### config.mk
export PLATFORM = ihp-sg13g2
export DESIGN_NAME = s64x7_lsu_flat
export DESIGN_NICKNAME = d
export VERILOG_FILES = /design/src/rtl/s64x7_lsu_if.sv /design/src/rtl/s64x7_lsu.sv /design/src/flat_wrapper.sv
export SDC_FILE = /design/constraint.sdc
export NUM_CORES = 1
export LEC_CHECK = 0
export BUFFER_PORTS_ARGS = -buffer_cell sg13g2_buf_2
export CAP_MARGIN = 40
export CORE_UTILIZATION = 63
export CTS_BUF_LIST = sg13g2_buf_2
export CTS_CLUSTER_SIZE = 4
export DETAILED_ROUTE_END_ITERATION = 16
export GPL_TIMING_DRIVEN = 0
export PLACE_DENSITY_LB_ADDON = 0.3
export SLEW_MARGIN = 20
export SYNTH_ARGS = -nofsm -noshare
export SYNTH_HDL_FRONTEND = slang
export SYNTH_SLANG_ARGS = --single-unit
### constraint.sdc
create_clock -name clk_i -period 12.3 [get_ports clk_i]
set_input_delay 1.845 -clock clk_i [delete_from_list [all_inputs] [get_ports clk_i]]
set_output_delay 1.845 -clock clk_i [all_outputs]
set_load 0.01 [all_outputs]
### src/rtl/s64x7_lsu_if.sv
// Wishbone-style data bus between the S64X7 load/store unit (master)
// and the memory system (slave). Widths follow the LSU parameters.
interface s64x7_lsu_if #(
  parameter int DATA_W = 64,
  parameter int ADDR_W = 64
);
  localparam int NB  = DATA_W / 8;
  localparam int LSB = $clog2(NB);

  logic [ADDR_W-LSB-1:0] adr_o;
  logic                  cyc_o;
  logic                  stb_o;
  logic [NB-1:0]         sel_o;
  logic                  we_o;
  logic [DATA_W-1:0]     dat_o;
  logic                  ack_i;
  logic [DATA_W-1:0]     dat_i;

  modport master (
    output adr_o, cyc_o, stb_o, sel_o, we_o, dat_o,
    input  ack_i, dat_i
  );

  modport slave (
    input  adr_o, cyc_o, stb_o, sel_o, we_o, dat_o,
    output ack_i, dat_i
  );
endinterface

### src/rtl/s64x7_lsu.sv
// S64X7 load/store unit: one outstanding access, byte-lane steering,
// boundary-crossing accesses split into two back-to-back bus beats,
// and a watchdog that aborts unacknowledged bus cycles.
module s64x7_lsu #(
  parameter int DATA_W   = 64,
  parameter int ADDR_W   = 64,
  parameter int SPLIT_EN = 1,
  parameter int TIMEOUT  = 16
) (
  input  logic              clk_i,
  input  logic              reset_i,
  input  logic              req_i,
  input  logic              we_i,
  input  logic [1:0]        size_i,
  input  logic              signed_i,
  input  logic [ADDR_W-1:0] addr_i,
  input  logic [DATA_W-1:0] wdata_i,
  output logic              busy_o,
  output logic              done_o,
  output logic              err_o,
  output logic [DATA_W-1:0] rdata_o,
  s64x7_lsu_if.master       bus
);
  localparam int NB   = DATA_W / 8;
  localparam int NB2  = 2 * NB;
  localparam int LSB  = $clog2(NB);
  localparam int IW   = $clog2(DATA_W);
  localparam int WD_W = (TIMEOUT > 1) ? $clog2(TIMEOUT) : 1;
  localparam logic [WD_W-1:0] WD_LAST = WD_W'((TIMEOUT > 0) ? TIMEOUT - 1 : 0);

  typedef enum logic [1:0] {IDLE, CYC1, CYC2, DONE} state_t;
  state_t state, state_d;

  logic              we_r, signed_r, split_r;
  logic [1:0]        size_r;
  logic [LSB-1:0]    off_r;
  logic [NB-1:0]     sel2_r;
  logic [DATA_W-1:0] beat1_r;
  logic [WD_W-1:0]   wdog;

  logic [3:0]          n_in;
  logic [LSB-1:0]      off_in;
  logic                illegal_in, cross_in, aligned_in, reject_in;
  logic [NB2-1:0]      lanes_in;
  logic                in_cyc, expire, abort_flag;
  logic [2*DATA_W-1:0] load_cat;
  logic [DATA_W-1:0]   load_result;

  // Zero- or sign-extend the low (8<<sz) bits; full-width loads pass through.
  function automatic logic [DATA_W-1:0] extend(input logic [DATA_W-1:0] v,
                                               input logic [1:0] sz,
                                               input logic sgn);
    logic [DATA_W-1:0] hi_mask;
    logic              sign;
    int                bits;
    bits = 8 << sz;
    if (bits >= DATA_W) return v;
    hi_mask = {DATA_W{1'b1}} << bits;
    sign    = sgn & v[IW'(bits - 1)];
    return sign ? (v | hi_mask) : (v & ~hi_mask);
  endfunction

  // Naturally aligned stores put the datum on every lane of its size.
  function automatic logic [DATA_W-1:0] repl(input logic [DATA_W-1:0] w,
                                             input logic [1:0] sz);
    case (sz)
      2'd0:    return {NB{w[7:0]}};
      2'd1:    return {(NB/2){w[15:0]}};
      2'd2:    return {(NB/4){w[31:0]}};
      default: return w;
    endcase
  endfunction

  // Misaligned stores rotate byte k onto lane k+off (mod NB), so the same
  // word serves both beats of a split access.
  function automatic logic [DATA_W-1:0] rotl(input logic [DATA_W-1:0] w,
                                             input logic [LSB-1:0] off);
    logic [2*DATA_W-1:0] t;
    t = {w, w} << {off, 3'b000};
    return t[2*DATA_W-1:DATA_W];
  endfunction

  // Decode the incoming request: size, lane offset, lane masks for both beats.
  always_comb begin
    n_in       = 4'd1 << size_i;
    off_in     = addr_i[LSB-1:0];
    illegal_in = (DATA_W == 32) && (size_i == 2'd3);
    cross_in   = (5'(off_in) + 5'(n_in)) > 5'(NB);
    aligned_in = (4'(off_in) & (n_in - 4'd1)) == 4'd0;
    reject_in  = illegal_in || (cross_in && (SPLIT_EN == 0));
    lanes_in   = ((NB2'(1) << n_in) - NB2'(1)) << off_in;
  end

  // Watchdog expiry and load-data assembly across one or two beats.
  always_comb begin
    in_cyc      = (state == CYC1) || (state == CYC2);
    expire      = (TIMEOUT != 0) && in_cyc && !bus.ack_i && (wdog == WD_LAST);
    abort_flag  = (state == IDLE) ? reject_in : !bus.ack_i;
    load_cat    = {bus.dat_i, (state == CYC1) ? bus.dat_i : beat1_r} >> {off_r, 3'b000};
    load_result = extend(load_cat[DATA_W-1:0], size_r, signed_r);
  end

  // State register.
  always_ff @(posedge clk_i or posedge reset_i) begin
    if (reset_i) state <= IDLE;
    else         state <= state_d;
  end

  // Next-state logic.
  always_comb begin
    state_d = state;
    case (state)
      IDLE: if (req_i) state_d = reject_in ? DONE : CYC1;
      CYC1: if (bus.ack_i) state_d = split_r ? CYC2 : DONE;
            else if (expire) state_d = DONE;
      CYC2: if (bus.ack_i || expire) state_d = DONE;
      DONE: state_d = IDLE;
      default: state_d = IDLE;
    endcase
  end

  assign busy_o = (state != IDLE);

  // Request capture, registered bus outputs, watchdog and completion.
  always_ff @(posedge clk_i or posedge reset_i) begin
    if (reset_i) begin
      we_r      <= 1'b0;
      signed_r  <= 1'b0;
      split_r   <= 1'b0;
      size_r    <= '0;
      off_r     <= '0;
      sel2_r    <= '0;
      beat1_r   <= '0;
      wdog      <= '0;
      done_o    <= 1'b0;
      err_o     <= 1'b0;
      rdata_o   <= '0;
      bus.cyc_o <= 1'b0;
      bus.stb_o <= 1'b0;
      bus.we_o  <= 1'b0;
      bus.adr_o <= '0;
      bus.sel_o <= '0;
      bus.dat_o <= '0;
    end else begin
      done_o <= 1'b0;
      err_o  <= 1'b0;
      if (state == IDLE && req_i) begin
        we_r     <= we_i;
        signed_r <= signed_i;
        size_r   <= size_i;
        off_r    <= off_in;
        split_r  <= cross_in;
        sel2_r   <= lanes_in[NB2-1:NB];
        if (!reject_in) begin
          bus.cyc_o <= 1'b1;
          bus.stb_o <= 1'b1;
          bus.we_o  <= we_i;
          bus.adr_o <= addr_i[ADDR_W-1:LSB];
          bus.sel_o <= lanes_in[NB-1:0];
          bus.dat_o <= aligned_in ? repl(wdata_i, size_i) : rotl(wdata_i, off_in);
        end
      end
      if (in_cyc) begin
        if (bus.ack_i) begin
          beat1_r <= bus.dat_i;
          wdog    <= '0;
        end else begin
          wdog <= wdog + 1'b1;
        end
      end
      if (state == CYC1 && bus.ack_i && split_r) begin
        bus.adr_o <= bus.adr_o + 1'b1;
        bus.sel_o <= sel2_r;
      end
      if (state_d == DONE) begin
        bus.cyc_o <= 1'b0;
        bus.stb_o <= 1'b0;
        bus.we_o  <= 1'b0;
        wdog      <= '0;
        done_o    <= 1'b1;
        err_o     <= abort_flag;
        rdata_o   <= (abort_flag || we_r) ? '0 : load_result;
      end
    end
  end
endmodule

### src/flat_wrapper.sv
// flat-port wrapper written by rule: the top's interface ports become plain ports
module s64x7_lsu_flat 
#(
  parameter int DATA_W   = 64,
  parameter int ADDR_W   = 64,
  parameter int SPLIT_EN = 1,
  parameter int TIMEOUT  = 16
)
  (clk_i, reset_i, req_i, we_i, size_i, signed_i, addr_i, wdata_i, busy_o, done_o, err_o, rdata_o, bus_adr_o, bus_cyc_o, bus_stb_o, bus_sel_o, bus_we_o, bus_dat_o, bus_ack_i, bus_dat_i);
  s64x7_lsu_if #(.DATA_W(DATA_W), .ADDR_W(ADDR_W)) bus_i ();
  input  logic clk_i;
  input  logic reset_i;
  input  logic req_i;
  input  logic we_i;
  input  logic [1:0] size_i;
  input  logic signed_i;
  input  logic [ADDR_W-1:0] addr_i;
  input  logic [DATA_W-1:0] wdata_i;
  output logic busy_o;
  output logic done_o;
  output logic err_o;
  output logic [DATA_W-1:0] rdata_o;
  output wire logic [$bits(bus_i.adr_o)-1:0] bus_adr_o;
  output wire logic [$bits(bus_i.cyc_o)-1:0] bus_cyc_o;
  output wire logic [$bits(bus_i.stb_o)-1:0] bus_stb_o;
  output wire logic [$bits(bus_i.sel_o)-1:0] bus_sel_o;
  output wire logic [$bits(bus_i.we_o)-1:0] bus_we_o;
  output wire logic [$bits(bus_i.dat_o)-1:0] bus_dat_o;
  input wire logic [$bits(bus_i.ack_i)-1:0] bus_ack_i;
  input wire logic [$bits(bus_i.dat_i)-1:0] bus_dat_i;
  assign bus_adr_o = bus_i.adr_o;
  assign bus_cyc_o = bus_i.cyc_o;
  assign bus_stb_o = bus_i.stb_o;
  assign bus_sel_o = bus_i.sel_o;
  assign bus_we_o = bus_i.we_o;
  assign bus_dat_o = bus_i.dat_o;
  assign bus_i.ack_i = bus_ack_i;
  assign bus_i.dat_i = bus_dat_i;
  s64x7_lsu #(.DATA_W(DATA_W), .ADDR_W(ADDR_W), .SPLIT_EN(SPLIT_EN), .TIMEOUT(TIMEOUT)) u_core (.clk_i(clk_i), .reset_i(reset_i), .req_i(req_i), .we_i(we_i), .size_i(size_i), .signed_i(signed_i), .addr_i(addr_i), .wdata_i(wdata_i), .busy_o(busy_o), .done_o(done_o), .err_o(err_o), .rdata_o(rdata_o), .bus(bus_i));
endmodule
Word level (Yosys, flattened, before mapping)

Cells that the tools add are included.

Bits in registers: 287
Output and inout bits: 203
Logic and storage cells: 93

$add $sub $neg: 6
Order comparisons: 3
Equality and inequality tests: 7
Shift operators: 7
Mux-type cells: 31
Bitwise gates (word level): 5
Reduce and logical (&&, ||, !) cells: 17

Operators by type and width:

| kind                     | count |
|---|---|
| $mux W64                 | 6 |
| $pmux W64 S3             | 1 |
| $shl A128 B6 Y128        | 1 |
| $shr A128 B6 Y64         | 1 |
| $mux W61                 | 2 |
| $and A64 B64 Y64         | 1 |
| $not A64 Y64             | 1 |
| $or A64 B64 Y64          | 1 |
| $shl A64 B32 Y64 const A | 1 |
| $add A61 B1 Y61 const B  | 1 |
| $ge A32 B8 Y1 const B    | 1 |
| $shl A4 B2 Y32 const A   | 1 |
| $mux W8                  | 2 |
| $shl A1 B4 Y16 const A   | 1 |
| $shl A16 B3 Y16          | 1 |
| $sub A16 B2 Y16 const B  | 1 |
| $mux W4                  | 3 |
| $mux W1                  | 11 |
| $eq A2 B2 Y1 const B     | 4 |
| $lt A6 B8 Y1 const B     | 1 |
| $mux W2                  | 4 |
| $pmux W2 S4              | 1 |
| $reduce_bool A2 Y1       | 4 |
| $bmux W1 S6              | 1 |
| other kinds (16)         | 24 |

Logic depth before layout (Yosys ltp)

Gate-level depths: netlist of the first run.

Depth in word-level cells: 10
Gate-level depth with buffers: 12

Worst setup path after synthesis of the first run

OpenSTA, ideal clock, no wires.

Path type: input port to flip-flop
Start: in bus_dat_i[23]
End: reg u_core.rdata_o[39]
Library setup time: 0.133 ns
Arrival time: 2.808 ns
Path slack: 9.359 ns
Cell stages on the path: 9
Path buffers: 3
Path through: mux2_1 > mux2_1 > mux4_1 > and4_1 > buf_4 > a21oi_2 > buf_8 > buf_16 > nand4_1

Word-level cells in the longest chain between the ends: 9

RTL lines:

| element                                     | RTL line           | text |
|---|---|---|
| start: declaration                          | flat_wrapper.sv:30 | `input wire logic [$bits(bus_i.dat_i)-1:0] bus_dat_i;` |
| $mux W64                                    | s64x7_lsu.sv:99    | `load_cat = {bus.dat_i, (state == CYC1) ? bus.dat_i : beat1_r} >> {off_r, 3'b000};` |
| $shr A128 B6 Y64 *                          | s64x7_lsu.sv:99    |  |
| $bmux W1 S6                                 | s64x7_lsu.sv:59    | `sign = sgn & v[IW'(bits - 1)];` |
| $mux W1 (not written as such) (2 in series) | s64x7_lsu.sv:59    |  |
| $and A1 B1 Y1                               | s64x7_lsu.sv:59    |  |
| $mux W64                                    | s64x7_lsu.sv:60    | `return sign ? (v \| hi_mask) : (v & ~hi_mask);` |
| $mux W64 *                                  | s64x7_lsu.sv:58    | `hi_mask = {DATA_W{1'b1}} << bits;` |
| $mux W64 *                                  | s64x7_lsu.sv:182   | `rdata_o <= (abort_flag \|\| we_r) ? '0 : load_result;` |
| end signal: assignment                      | s64x7_lsu.sv:182   |  |
| end: declaration                            | s64x7_lsu.sv:21    | `output logic [DATA_W-1:0] rdata_o,` |

Every way passes the cells marked *; elsewhere a longest branch is shown, timed or not. The select of a mux whose other input is x is not followed.
A chain may end at the register's enable or synchronous reset.

Worst setup path in the final report of the first run

Start: in bus_dat_i[31]
End: reg u_core.rdata_o[44]

Word-level cells in the longest chain between the ends: 9

RTL lines:

| element                                       | RTL line |
|---|---|
| $mux W64                                      | s64x7_lsu.sv:99 |
| $shr A128 B6 Y64 *                            | s64x7_lsu.sv:99 |
| $bmux W1 S6 *                                 | s64x7_lsu.sv:59 |
| $mux W1 (not written as such) * (2 in series) | s64x7_lsu.sv:59 |
| $and A1 B1 Y1 *                               | s64x7_lsu.sv:59 |
| $mux W64 *                                    | s64x7_lsu.sv:60 |
| $mux W64 *                                    | s64x7_lsu.sv:58 |
| $mux W64 *                                    | s64x7_lsu.sv:182 |

Marked as above.

==> impl_results.md, run 1 <==
* Mapped Cells at 2256
* Clk pwr share at 9.1%
* CTS sink cnt at 285
* Largest net degree at the start of global routing at 17
* Vias in the first global route at 20.6k
* Logic pwr share at 46.7%
* DR DRC count at 0
* Post-synth top cells: mux2_1, dfrbpq_1, nand2_1
* Fin Clk Skew at 0.0511 ns
* Ys flop type: dfrbpq_1
* Sequential element share of the synthesized area at 37.7%
* Yosys Warn Count at 1
* Initial antenna violation count at 1
* Cell internal pwr at 0.00297 W
* Top post-synthesis cells by area: dfrbpq_1, mux2_1, mux4_1, nand2_1, o21ai_1
* Setup total negative slack at 0 ns
* Core box area at 57600 sq um
* Post-DP HPWL at 95000 um
* Switching Fraction at 34.0%
* HP Class: reg2reg
* Most area-hungry cell type in the Yosys netlist: dfrbpq_1
* R2R Path Start: u_core.off_r[0]$_DFFE_PP0P_
* R2R setup slack at 9.23 ns
* Initial Utilization at 64.3%
* Reg2Reg Depth at 14
* Crit Path Class: in2reg
* Post-synthesis average cell area at 16.4 sq um
* DRT antenna net count at 0
* Ordered cell list for the critical path: buf_2 > mux2_1 > mux2_1 > mux4_1 > and4_1 > buf_4 > a21oi_2 > buf_8 > buf_1 > buf_16 > buf_1 > nand4_1
* Vias per inst at 7.45
* Clock buffer depth at 3
* RR Endpoint: u_core.rdata_o[41]$_DFFE_PP0P_
* 1st-iter DRT viols at 2476
* H-tree depth at 4
* Syn Nets at 2456
* Tightest Pin Transition at 0.457 ns
* Io pins at 403
* DR vias at 21.8k
* CP delay by family, top: buffers and inverters
* Final Hold Vio Count at 0
* FMAX at 298 MHz
* Buffers added on ports at 345
* WL/cell at 39.2 um
* Count leader, synth: mux2_1
* Clk slew on worst S/H paths at 0.06 ns
* Flops & latches, synth at 285
* CTS root buf: buf_2
* Max-cap violation count at 0
* First-pass GRT wire length at 164000 um
* Leak at 1210 nW
* WHS Path Cells at 2
* Clock Latency Late Sink at 0.53 ns
* Max IR drop VDD at 1.59 mV
* Pins over their fanout limit at 1
* # hold bufs at CTS at 0
* Slew HR at 81.8%
* Die Ht at 278 um
* Violated checks: max-fanout violations
* Slowest stage cell, crit path: buf_1
* Period utilization at 27.2%
* Nets@finish at 3107
* RSZ-0062 raised after global routing: false
* Die area at 77100 sq um
* WHS at 0.291 ns
* Startpoint types: primary input
* Post_cts resized at 0
* Fill cell count at 2593
* CTS tree: built
* First-pass DRT Iterations at 5
* Cell Pwr Density at 105 nW/um^2
* CP arrival at 3.69 ns
* Switch Pwr at 0.00153 W
* Total GRT Usage at 18.8%
* # Taps at 0
* Cell Area, Synth at 37100 sq um
* Max Slew Vio Count at 0
* Max incr delay on CP at 0.27 ns
* Synth cell types at 36
* Yosys top cell area share at 37.7%
* N_diodes at 0
* CP Max Fanout at 8
* Post-CTS Repair Setup Buffers at 0
* HP Start: u_core.bus.dat_o[9]$_DFFE_PP0P_
* Buffer and inverter count on the worst path at 6
* Worst Hold End: u_core.bus.dat_o[9]$_DFFE_PP0P_
* Final wirelength at 115000 um
* Worst Path Required at 12.64 ns
* Status: complete, but fails checks
* CP endpoint kind: flip-flop
* Floorplan row count at 63
* Fin crit period at 3.35 ns
* Share of layout cells above drive strength 1 at 19.4%
* Sequential share of power at 44.2%
* Die width at 278 um
* Final setup vio count at 0
* Gr ovfl total at 0
* Routability Congestion at 0.608
* Area delta synth->final at 15.1%
* Total CTS buffers at 91
## worst max path at each step
stage,from,depth (start not counted),slack (ns),to
finish,bus_dat_i[31],12,8.95,u_core.rdata_o[44]$_DFFE_PP0P_
global route,bus_ack_i,12,8.89,u_core.bus.sel_o[3]$_DFFE_PP0P_
CTS,bus_dat_i[31],12,9.01,u_core.rdata_o[44]$_DFFE_PP0P_
detailed placement,bus_dat_i[31],12,8.48,u_core.rdata_o[41]$_DFFE_PP0P_
global placement,reset_i,2,3.59,u_core.bus.dat_o[45]$_DFFE_PP0P_
floorplan,reset_i,1,5.44,u_core.beat1_r[0]$_DFFE_PP0P_
## kinds of logic after synthesis
kind of cell	share of synthesized area (%)
simple gates	17.4
mux	25.5
compound gates	11.7
buf+inv	7.66
flops	37.7
xor+xnor	0.0783
## placed cells by master (no fill, tap or decap), drive strengths merged
master  instances
xnor2           1
and4           12
nand3b         17
dfrbpq        285
nor2           66
o21ai         183
nor3           29
and2           24
nand2b         81
nand3          98
nand4          50
xor2            1
or2            18
or3             3
inv            60
a221oi         25
and3            7
or4             1
mux4           63
mux2          388
nor2b          46
a21oi         141
nand2         268
nor4           15
buf           947
a22oi          67
a21o           24
## flip-flops by register name, summed over array words and instances (netlist names), 2 cells and up
| name | flops |
|---|---|
| u_core.bus.adr_o | 61 |
| u_core.state | 2 |
| u_core.beat1_r | 64 |
| u_core.rdata_o | 64 |
| u_core.off_r | 3 |
| u_core.bus.dat_o | 64 |
| u_core.size_r | 2 |
| u_core.wdog | 4 |
| u_core.sel2_r | 7 |
| u_core.bus.sel_o | 8 |
## power groups by stage
stage,Combinational (W),Clock [W],Sequential [W]
floorplan,0.00130,0,0.00202
global placement,0.00190,0,0.00202
detailed placement,0.00205,0,0.00200
CTS,0.00206,0.000392,0.00198
global route,0.00222,0.000437,0.00201
finish,0.00210,0.000409,0.00199
## final cells by class
| cell class | instances | area (sq um) | share of cell area, % |
|---|---|---|---|
| plain buffers | 292 | 2560 | 6.00 |
| inverters | 51 | 278 | 0.650 |
| clock inverters | 9 | 52.6 | 0.123 |
| multi-input cells | 1628 | 20300 | 47.5 |
| repair buffers | 558 | 4680 | 11.0 |
| flip-flops and latches | 285 | 14000 | 32.7 |
| clock buffers | 97 | 880 | 2.06 |
## worst min-delay path, cell delays in order, from the launching register on
cell,delay [ns]
dfrbpq_1,0.19
nand2_1,0.04
o21ai_1,0.04
## stage by stage
stage | power (W) | cell area, sq um | instances | worst slack [ns] | utilization (%)
final | 0.00450 | 42700 | 2920 | 8.95 | 74.1
after CTS | 0.00444 | 42700 | 2919 | 9.01 | 74.1
after detailed placement | 0.00405 | 41700 | 2813 | 8.48 | 72.5
after global placement | 0.00392 | 40200 | 2601 | 3.59 | 69.8
after global routing | 0.00467 | 42700 | 2920 | 8.89 | 74.1
after floorplan | 0.00332 | 37100 | 2256 | 5.44 | -
## metal layers
metal | vias up | GRT usage (%) | wire [um]
Metal3 | 1773 | 27.0 | 46300
Metal1 | 9615 | - | -
Metal4 | 68 | 3.77 | 15900
Metal2 | 10300 | 46.5 | 51700
Metal5 | - | 0.121 | 606
Power figures use the tool's default switching activity.
==> inputs of run 2 (changes only) <==
--- a/config.mk
+++ b/config.mk
@@ -5,9 +5,10 @@
 export SDC_FILE = /design/constraint.sdc
 export NUM_CORES = 1
 export LEC_CHECK = 0
+export ABC_AREA = 1
 export BUFFER_PORTS_ARGS = -buffer_cell sg13g2_buf_2
 export CAP_MARGIN = 40
-export CORE_UTILIZATION = 63
+export CORE_UTILIZATION = 58
 export CTS_BUF_LIST = sg13g2_buf_2
 export CTS_CLUSTER_SIZE = 4
 export DETAILED_ROUTE_END_ITERATION = 16
==> constraint.sdc (replaced) <==
create_clock -name clk_i -period 3.3 [get_ports clk_i]
set_input_delay 0.495 -clock clk_i [delete_from_list [all_inputs] [get_ports clk_i]]
set_output_delay 0.495 -clock clk_i [all_outputs]
set_load 0.01 [all_outputs]
==> run 2 against run 1 <==
Net effect: the run still ends with max-fanout violations unresolved; highest routed layer unchanged; count of clock-buffer cells in the layout did not move; register-to-register slack lost 8.9 ns; routed wire length is 9.3% higher; clock power rose to 3.7 times the previous value; critical path type is now reg2reg; combinational power grew to 3.7 times the previous value; setup slack got worse by 8.6 ns; largest power group unchanged.
==> impl_results.md, run 2 <==
* Post-CTS Repair Setup Buffers at 0 (unchanged)
* CP endpoint kind: flip-flop (unchanged)
* Buffers added on ports at 393 (was 345)
* Core box area at 59700 sq um (was 57600 sq um)
* Pins over their fanout limit at 1 (unchanged)
* CTS sink cnt at 285 (unchanged)
* Count leader, synth: nand2_1 (was mux2_1)
* Fill cell count at 3161 (was 2593)
* Syn Nets at 3056 (was 2456)
* Cell Pwr Density at 396 nW/um^2 (was 105 nW/um^2)
* Ordered cell list for the critical path: inv_1 > nor2_1 > buf_2 > buf_1 > buf_2 > buf_2 > buf_1 > buf_1 > inv_1 > nor3_1 > buf_1 > buf_1 > buf_1 > buf_1 > buf_1 > nand2_1 > o21ai_1 (was buf_2 > mux2_1 > mux2_1 > mux4_1 > and4_1 > buf_4 > a21oi_2 > buf_8 > buf_1 > buf_16 > buf_1 > nand4_1)
* Top post-synthesis cells by area: dfrbpq_1, o21ai_1, nand2_1, a21oi_1, buf_1 (was dfrbpq_1, mux2_1, mux4_1, nand2_1, o21ai_1)
* Total GRT Usage at 19.8% (was 18.8%)
* Period utilization at 90.2%
* Top Registers: u_core.beat1_r (64), u_core.bus.dat_o (64), u_core.rdata_o (64) (unchanged)
* Final Hold Vio Count at 0 (unchanged)
* Routability Congestion at 0.675 (was 0.608)
* Die Ht at 282 um (was 278 um)
* Finished Layout Cells at 3616 (was 2920)
* Max-cap violation count at 0 (unchanged)
* 1st-iter DRT viols at 3392 (was 2476)
* Max incr delay on CP at 0.29 ns (was 0.27 ns)
* DR DRC count at 0 (unchanged)
* CP delay by family, top: buffers and inverters (unchanged)
* CTS tree: built (unchanged)
* FMAX at 336 MHz
* Die width at 282 um (was 278 um)
* Synth cell types at 33 (was 36)
* Fin crit period at 2.98 ns
* Max IR drop VDD at 10.2 mV (was 1.59 mV)
* Worst setup margin at 0.322 ns (was 8.95 ns)
* Vias in the first global route at 23.7k (was 20.6k)
* Setup total negative slack at 0 ns (unchanged)
* Cell Area, Synth at 35400 sq um (was 37100 sq um)
* Area delta synth->final at 18.1% (was 15.1%)
* Vias per inst at 7.04 (was 7.45)
* Status: complete, but fails checks (unchanged)
* Clock Latency Late Sink at 0.55 ns (was 0.53 ns)
* Slowest stage cell, crit path: buf_1 (unchanged)
* Largest net degree at the start of global routing at 17 (unchanged)
* Commonest cells after routing, fill and taps aside: nand2_1, o21ai_1, buf_2 (was buf_2, buf_1, mux2_1)
* Crit Path Class: reg2reg (was in2reg)
* DRT antenna net count at 0 (unchanged)
* CP arrival at 3.38 ns (was 3.69 ns)
* Slew HR at 87.0% (was 81.8%)
* Tightest Pin Transition at 0.325 ns (was 0.457 ns)
* Die area at 79600 sq um (was 77100 sq um)
* RSZ-0062 raised after global routing: false (unchanged)
* Post-DP HPWL at 104000 um (was 95000 um)
* Nets@finish at 3802 (was 3107)
* Cell mode on critical path: buf_1
* Most area-hungry cell type in the Yosys netlist: dfrbpq_1 (unchanged)
* Violated checks: max-fanout violations (unchanged)
* Yosys Warn Count at 1 (unchanged)
* WL/cell at 34.6 um (was 39.2 um)
* Post-synth top cells: nand2_1, o21ai_1, a21oi_1 (was mux2_1, dfrbpq_1, nand2_1)
* Share of layout cells above drive strength 1 at 14.4% (was 19.4%)
* Leak at 1300 nW (was 1210 nW)
* DR vias at 25.5k (was 21.8k)
* Total CTS buffers at 91 (unchanged)
* Flops & latches, synth at 285 (unchanged)
* Gr ovfl total at 0 (unchanged)
* Mapped Cells at 2856 (was 2256)
* Floorplan row count at 64 (was 63)
* First-pass GRT wire length at 180000 um (was 164000 um)
* Clock buffer depth at 3 (unchanged)
* CTS root buf: buf_2 (unchanged)
* Worst Path Required at 3.70 ns (was 12.64 ns)
* Ys flop type: dfrbpq_1 (unchanged)
* Sequential element share of the synthesized area at 39.4% (was 37.7%)
* Buffer and inverter count on the worst path at 13 (was 6)
* Clk slew on worst S/H paths at 0.05 ns (was 0.06 ns)
* H-tree depth at 4 (unchanged)
* Dpl cells at 3509 (was 2813)
* # Taps at 0 (unchanged)
* Initial antenna violation count at 1 (unchanged)
* Final wirelength at 125000 um (was 115000 um)
* Yosys top cell area share at 39.4% (was 37.7%)
* Post-synthesis average cell area at 12.4 sq um (was 16.4 sq um)
* Initial Utilization at 59.3% (was 64.3%)
* CP Max Fanout at 8 (unchanged)
* N_diodes at 0 (unchanged)
* HP Class: in2reg (was reg2reg)
* Startpoint types: flip-flop (was primary input)
* Fin Clk Skew at 0.0468 ns (was 0.0511 ns)
* Max Slew Vio Count at 0 (unchanged)
* First-pass DRT Iterations at 5 (unchanged)
* Most common cell after layout, fill and taps aside: nand2_1 (was buf_2)
* Final setup vio count at 0 (unchanged)
* Setup Slack @ Placement at 0.235 ns (was 8.48 ns)
* Io pins at 403 (unchanged)
[run 2: path summary, 6_finish.rpt]
kind / end / slack, ns / from / cells past startpoint
worst max register to register: u_core.bus.adr_o[13]$_DFFE_PP0P_ / 0.32 / u_core.state[0]$_DFF_PP0_ / 17
max in group asynchronous: u_core.rdata_o[12]$_DFFE_PP0P_ / 1.91 / reset_i / 7
min in group asynchronous: u_core.bus.dat_o[61]$_DFFE_PP0P_ / 0.45 / reset_i / 3
worst min register to register: u_core.rdata_o[49]$_DFFE_PP0P_ / 0.30 / u_core.rdata_o[49]$_DFFE_PP0P_ / 2
worst min-delay path: u_core.err_o$_DFF_PP0_ / 0.12 / bus_ack_i / 2
worst max-delay path: u_core.bus.adr_o[13]$_DFFE_PP0P_ / 0.32 / u_core.state[0]$_DFF_PP0_ / 17
[run 2: cells by family after synthesis]
logic type             Yosys count  synth area share (%)
XOR/XNOR                        22                 0.902
buffers and inverters          534                  9.72
AND/OR/NAND/NOR               1015                  22.4
multiplexers                    31                  1.59
flip-flops                     285                  39.4
AO/OA/AOI/OAI                  969                  26.0
[run 2: area by class of cell]
cell class / count / area [sq um] / area share (%)
timing repair buffer: 653 / 5450 / 13.0
clock inverter: 10 / 56.2 / 0.135
clock buffer: 97 / 880 / 2.10
inverter: 291 / 1610 / 3.85
sequential: 285 / 14000 / 33.4
buffer: 243 / 1830 / 4.38
multi-input combinational: 2037 / 18000 / 43.1
[run 2: power breakdown]
group	switching, W	internal (W)
registers	0.000602	0.00676
logic	0.00514	0.00256
clock network	0.000923	0.000582
[run 2: metal layers]
layer | share of wire [%] | GRT usage, % | vias to the layer above | wire length, um
Metal5 | 1.6 | 0.223 | - | 1970
Metal2 | 40 | 45.9 | 11400 | 49800
Metal1 | - | - | 11200 | -
Metal3 | 41 | 29.6 | 2519 | 51300
Metal4 | 18 | 5.92 | 293 | 22100
[run 2: timing repair]
| action | CTS | global route |
|---|---|---|
| resized for setup | 0 | 2 |
| hold buffers | 0 | 0 |
| endpoints found under the setup margin | 0 | 32 |
[run 2: metrics by stage]
step                      hold WS, ns  utilization [%]  instance area (sq um)  total power (W)
after floorplan                 0.264                -                  35400           0.0115
after global placement          0.274             65.3                  39000           0.0142
after detailed placement        0.285             68.5                  40900           0.0148
after CTS                      0.0926             70.0                  41800           0.0162
after global routing           0.0279             70.0                  41800           0.0173
final                           0.117             70.0                  41800           0.0166
==> inputs of run 3 (changes only) <==
--- a/config.mk
+++ b/config.mk
@@ -8,7 +8,7 @@
 export ABC_AREA = 1
 export BUFFER_PORTS_ARGS = -buffer_cell sg13g2_buf_2
 export CAP_MARGIN = 40
-export CORE_UTILIZATION = 58
+export CORE_UTILIZATION = 40
 export CTS_BUF_LIST = sg13g2_buf_2
 export CTS_CLUSTER_SIZE = 4
 export DETAILED_ROUTE_END_ITERATION = 16
==> run 3 against run 2 <==
Net effect: the run still ends with max-fanout violations unresolved; clock power about the same; combinational power increased by 0.8%; total power increased by 0.41%; via count decreased by 3.8%; flip-flop and latch count unchanged; critical path type unchanged; critical endpoint is now u_core.rdata_o[0]$_DFFE_PP0P_; largest cell class unchanged.
==> impl_results.md, run 3 (synthesized netlist as in run 2, its figures left out) <==
* First-pass DRT Iterations at 5 (unchanged)
* HP Class: in2reg (unchanged)
* Dpl cell area at 40800 sq um (was 40900 sq um)
* Reg2Reg Depth at 18 (was 17)
* WL/cell at 36.5 um (was 34.6 um)
* HP Start: bus_dat_i[61] (was bus_ack_i)
* Die Ht at 333 um (was 282 um)
* N_diodes at 0 (unchanged)
* Commonest cells after routing, fill and taps aside: nand2_1, o21ai_1, buf_2 (unchanged)
* Core box area at 87600 sq um (was 59700 sq um)
* Final Hold Vio Count at 0 (unchanged)
* 1st-iter DRT viols at 2596 (was 3392)
* RSZ-0062 raised after global routing: false (unchanged)
* CP arrival at 3.56 ns (was 3.38 ns)
* Vias per inst at 6.77 (was 7.04)
* Clk slew on worst S/H paths at 0.05 ns (about the same)
* Cell internal pwr at 0.00990 W (about the same)
* Vias in the first global route at 23.2k (was 23.7k)
* Post-CTS Repair Setup Buffers at 0 (unchanged)
* Floorplan row count at 78 (was 64)
* RR Endpoint: u_core.rdata_o[0]$_DFFE_PP0P_ (was u_core.bus.adr_o[13]$_DFFE_PP0P_)
* Die width at 333 um (was 282 um)
* Gr ovfl total at 0 (unchanged)
* Max-cap violation count at 0 (unchanged)
* Final wirelength at 132000 um (was 125000 um)
* Max IR drop VDD at 12.4 mV (was 10.2 mV)
* CTS root buf: buf_2 (unchanged)
* Post-DP HPWL at 110000 um (was 104000 um)
* Worst setup margin at 0.171 ns (was 0.322 ns)
* DR DRC count at 0 (unchanged)
* Violated checks: max-fanout violations (unchanged)
* DRT antenna net count at 0 (unchanged)
* Total CTS buffers at 92 (was 91)
* Initial antenna violation count at 1 (unchanged)
* Logic pwr share at 46.6% (was 46.5%)
* Buffers added on ports at 393 (unchanged)
* Die area at 111000 sq um (was 79600 sq um)
* Switch Pwr at 0.00673 W (was 0.00667 W)
* Leak at 2990 nW (was 1300 nW)
* Power, Total at 0.0166 W (about the same)
* Max Slew Vio Count at 0 (unchanged)
* Nets@finish at 3806 (was 3802)
* WHS Path Cells at 3 (was 2)
* Most common cell after layout, fill and taps aside: nand2_1 (unchanged)
* Switching Fraction at 40.4% (was 40.3%)
* Clk pwr share at 9.2% (was 9.1%)
* Pins over their fanout limit at 1 (unchanged)
* Worst Hold End: u_core.beat1_r[61]$_DFFE_PP0P_ (was u_core.err_o$_DFF_PP0_)
* Clock Latency Late Sink at 0.62 ns (was 0.55 ns)
* Cell Pwr Density at 397 nW/um^2 (was 396 nW/um^2)
* Worst Path Required at 3.73 ns (was 3.70 ns)
* R2R setup slack at 0.17 ns (was 0.32 ns)
* Clock buffer depth at 3 (unchanged)
* Fin area at 41900 sq um (was 41800 sq um)
* Initial Utilization at 40.4% (was 59.3%)
* CTS sink cnt at 285 (unchanged)
* Fin crit period at 3.13 ns (was 2.98 ns)
* Final setup vio count at 0 (unchanged)
* Tightest Pin Transition at 0.341 ns (was 0.325 ns)
* Area delta synth->final at 18.3% (was 18.1%)
* Status: complete, but fails checks (unchanged)
* CP endpoint kind: flip-flop (unchanged)
* Fin Clk Skew at 0.0689 ns (was 0.0468 ns)
* FMAX at 320 MHz (was 336 MHz)
* Setup Slack @ Placement at 0.219 ns (was 0.235 ns)
* Startpoint types: flip-flop (unchanged)
* Io pins at 403 (unchanged)
* Top Registers: u_core.beat1_r (64), u_core.bus.dat_o (64), u_core.rdata_o (64) (unchanged)
* Crit Path Class: reg2reg (unchanged)
* Largest net degree at the start of global routing at 17 (unchanged)
* H-tree depth at 4 (unchanged)
* DR vias at 24.5k (was 25.5k)
* CP Max Fanout at 8 (unchanged)
* Sequential share of power at 44.1% (was 44.4%)
* CTS tree: built (unchanged)
* Slew HR at 86.4% (was 87.0%)
* R2R Path Start: u_core.state[0]$_DFF_PP0_ (unchanged)
* Total GRT Usage at 15.1% (was 19.8%)
* Share of layout cells above drive strength 1 at 14.4% (about the same)
* First-pass GRT wire length at 186000 um (was 180000 um)
* Period utilization at 94.8% (was 90.2%)
* Routability Congestion at 0.618 (was 0.675)
* # Taps at 0 (unchanged)
run 3: cell types whose count changed in the layout (fill, tap and decap cells not counted), sizes merged:
cell | before | now
inv | 301 | 304
dlygate4sd3 | 0 | 5
buf | 993 | 991
run 3: what timing repair did:
action / CTS / global route
resized for setup: 0 / 2
endpoints found under the hold margin: 0 / 5
hold buffers: 0 / 5
endpoints found under the setup margin: 0 / 10
run 3: cell type report:
cell class	count	area (sq um)
multi-input cells	2037	18000
fillers	5607	45700
clock buffers	97	880
clock inverters	13	74.4
plain buffers	243	1830
inverters	291	1610
flip-flops and latches	285	14000
repair buffers	656	5520
run 3: layer usage:
layer / track usage [%] / routed length (um) / share of wire (%) / up-vias
Metal1: - / - / - / 11300
Metal2: 35.4 / 57200 / 43 / 11300
Metal3: 23.4 / 56600 / 43 / 1830
Metal4: 2.83 / 17000 / 13 / 127
Metal5: 0.268 / 1390 / 1.0 / -
run 3: worst max-delay path by stage:
stage / start / end / cells after the start
3_3_place_gp: reset_i / u_core.bus.dat_o[1]$_DFFE_PP0P_ / 2
3_5_place_dp: u_core.state[0]$_DFF_PP0_ / u_core.rdata_o[34]$_DFFE_PP0P_ / 21
5_1_grt: u_core.state[0]$_DFF_PP0_ / u_core.rdata_o[0]$_DFFE_PP0P_ / 18
2_1_floorplan: reset_i / u_core.beat1_r[0]$_DFFE_PP0P_ / 1
4_1_cts: u_core.state[0]$_DFF_PP0_ / u_core.rdata_o[0]$_DFFE_PP0P_ / 18
6_report: u_core.state[0]$_DFF_PP0_ / u_core.rdata_o[0]$_DFFE_PP0P_ / 18
run 3: per-stage QoR:
stage / util [%] / TNS (ns) / cells / hold WS (ns)
2_1_floorplan: - / 0 / 2856 / 0.264
4_1_cts: 47.7 / 0 / 3617 / 0.0220
5_1_grt: 47.8 / 0 / 3622 / 0.00294
6_report: 47.8 / 0 / 3622 / 0.0958
3_5_place_dp: 46.6 / 0 / 3507 / 0.281
3_3_place_gp: 44.5 / -271.09 / 3249 / 0.277
run 3: power by group through the flow:
stage | registers (W) | clock network, W | logic, W
3_3_place_gp | 0.00743 | 0 | 0.00703
6_report | 0.00734 | 0.00153 | 0.00776
2_1_floorplan | 0.00750 | 0 | 0.00395
4_1_cts | 0.00734 | 0.00151 | 0.00754
3_5_place_dp | 0.00741 | 0 | 0.00749
5_1_grt | 0.00745 | 0.00169 | 0.00837
run 3: worst max-delay path, stage by stage, from the launching register on:
cell and delay, ns:
dfrbpq_1 0.19, inv_1 0.04, nor2_1 0.13, buf_2 0.13, buf_1 0.16, buf_2 0.13
buf_2 0.15, buf_1 0.15, buf_1 0.20, buf_1 0.18, buf_1 0.22, buf_1 0.16
buf_1 0.21, a21oi_1 0.22, mux2_1 0.20, o21ai_1 0.17, nor2_1 0.07, nor3_1 0.18
a21o_1 0.12
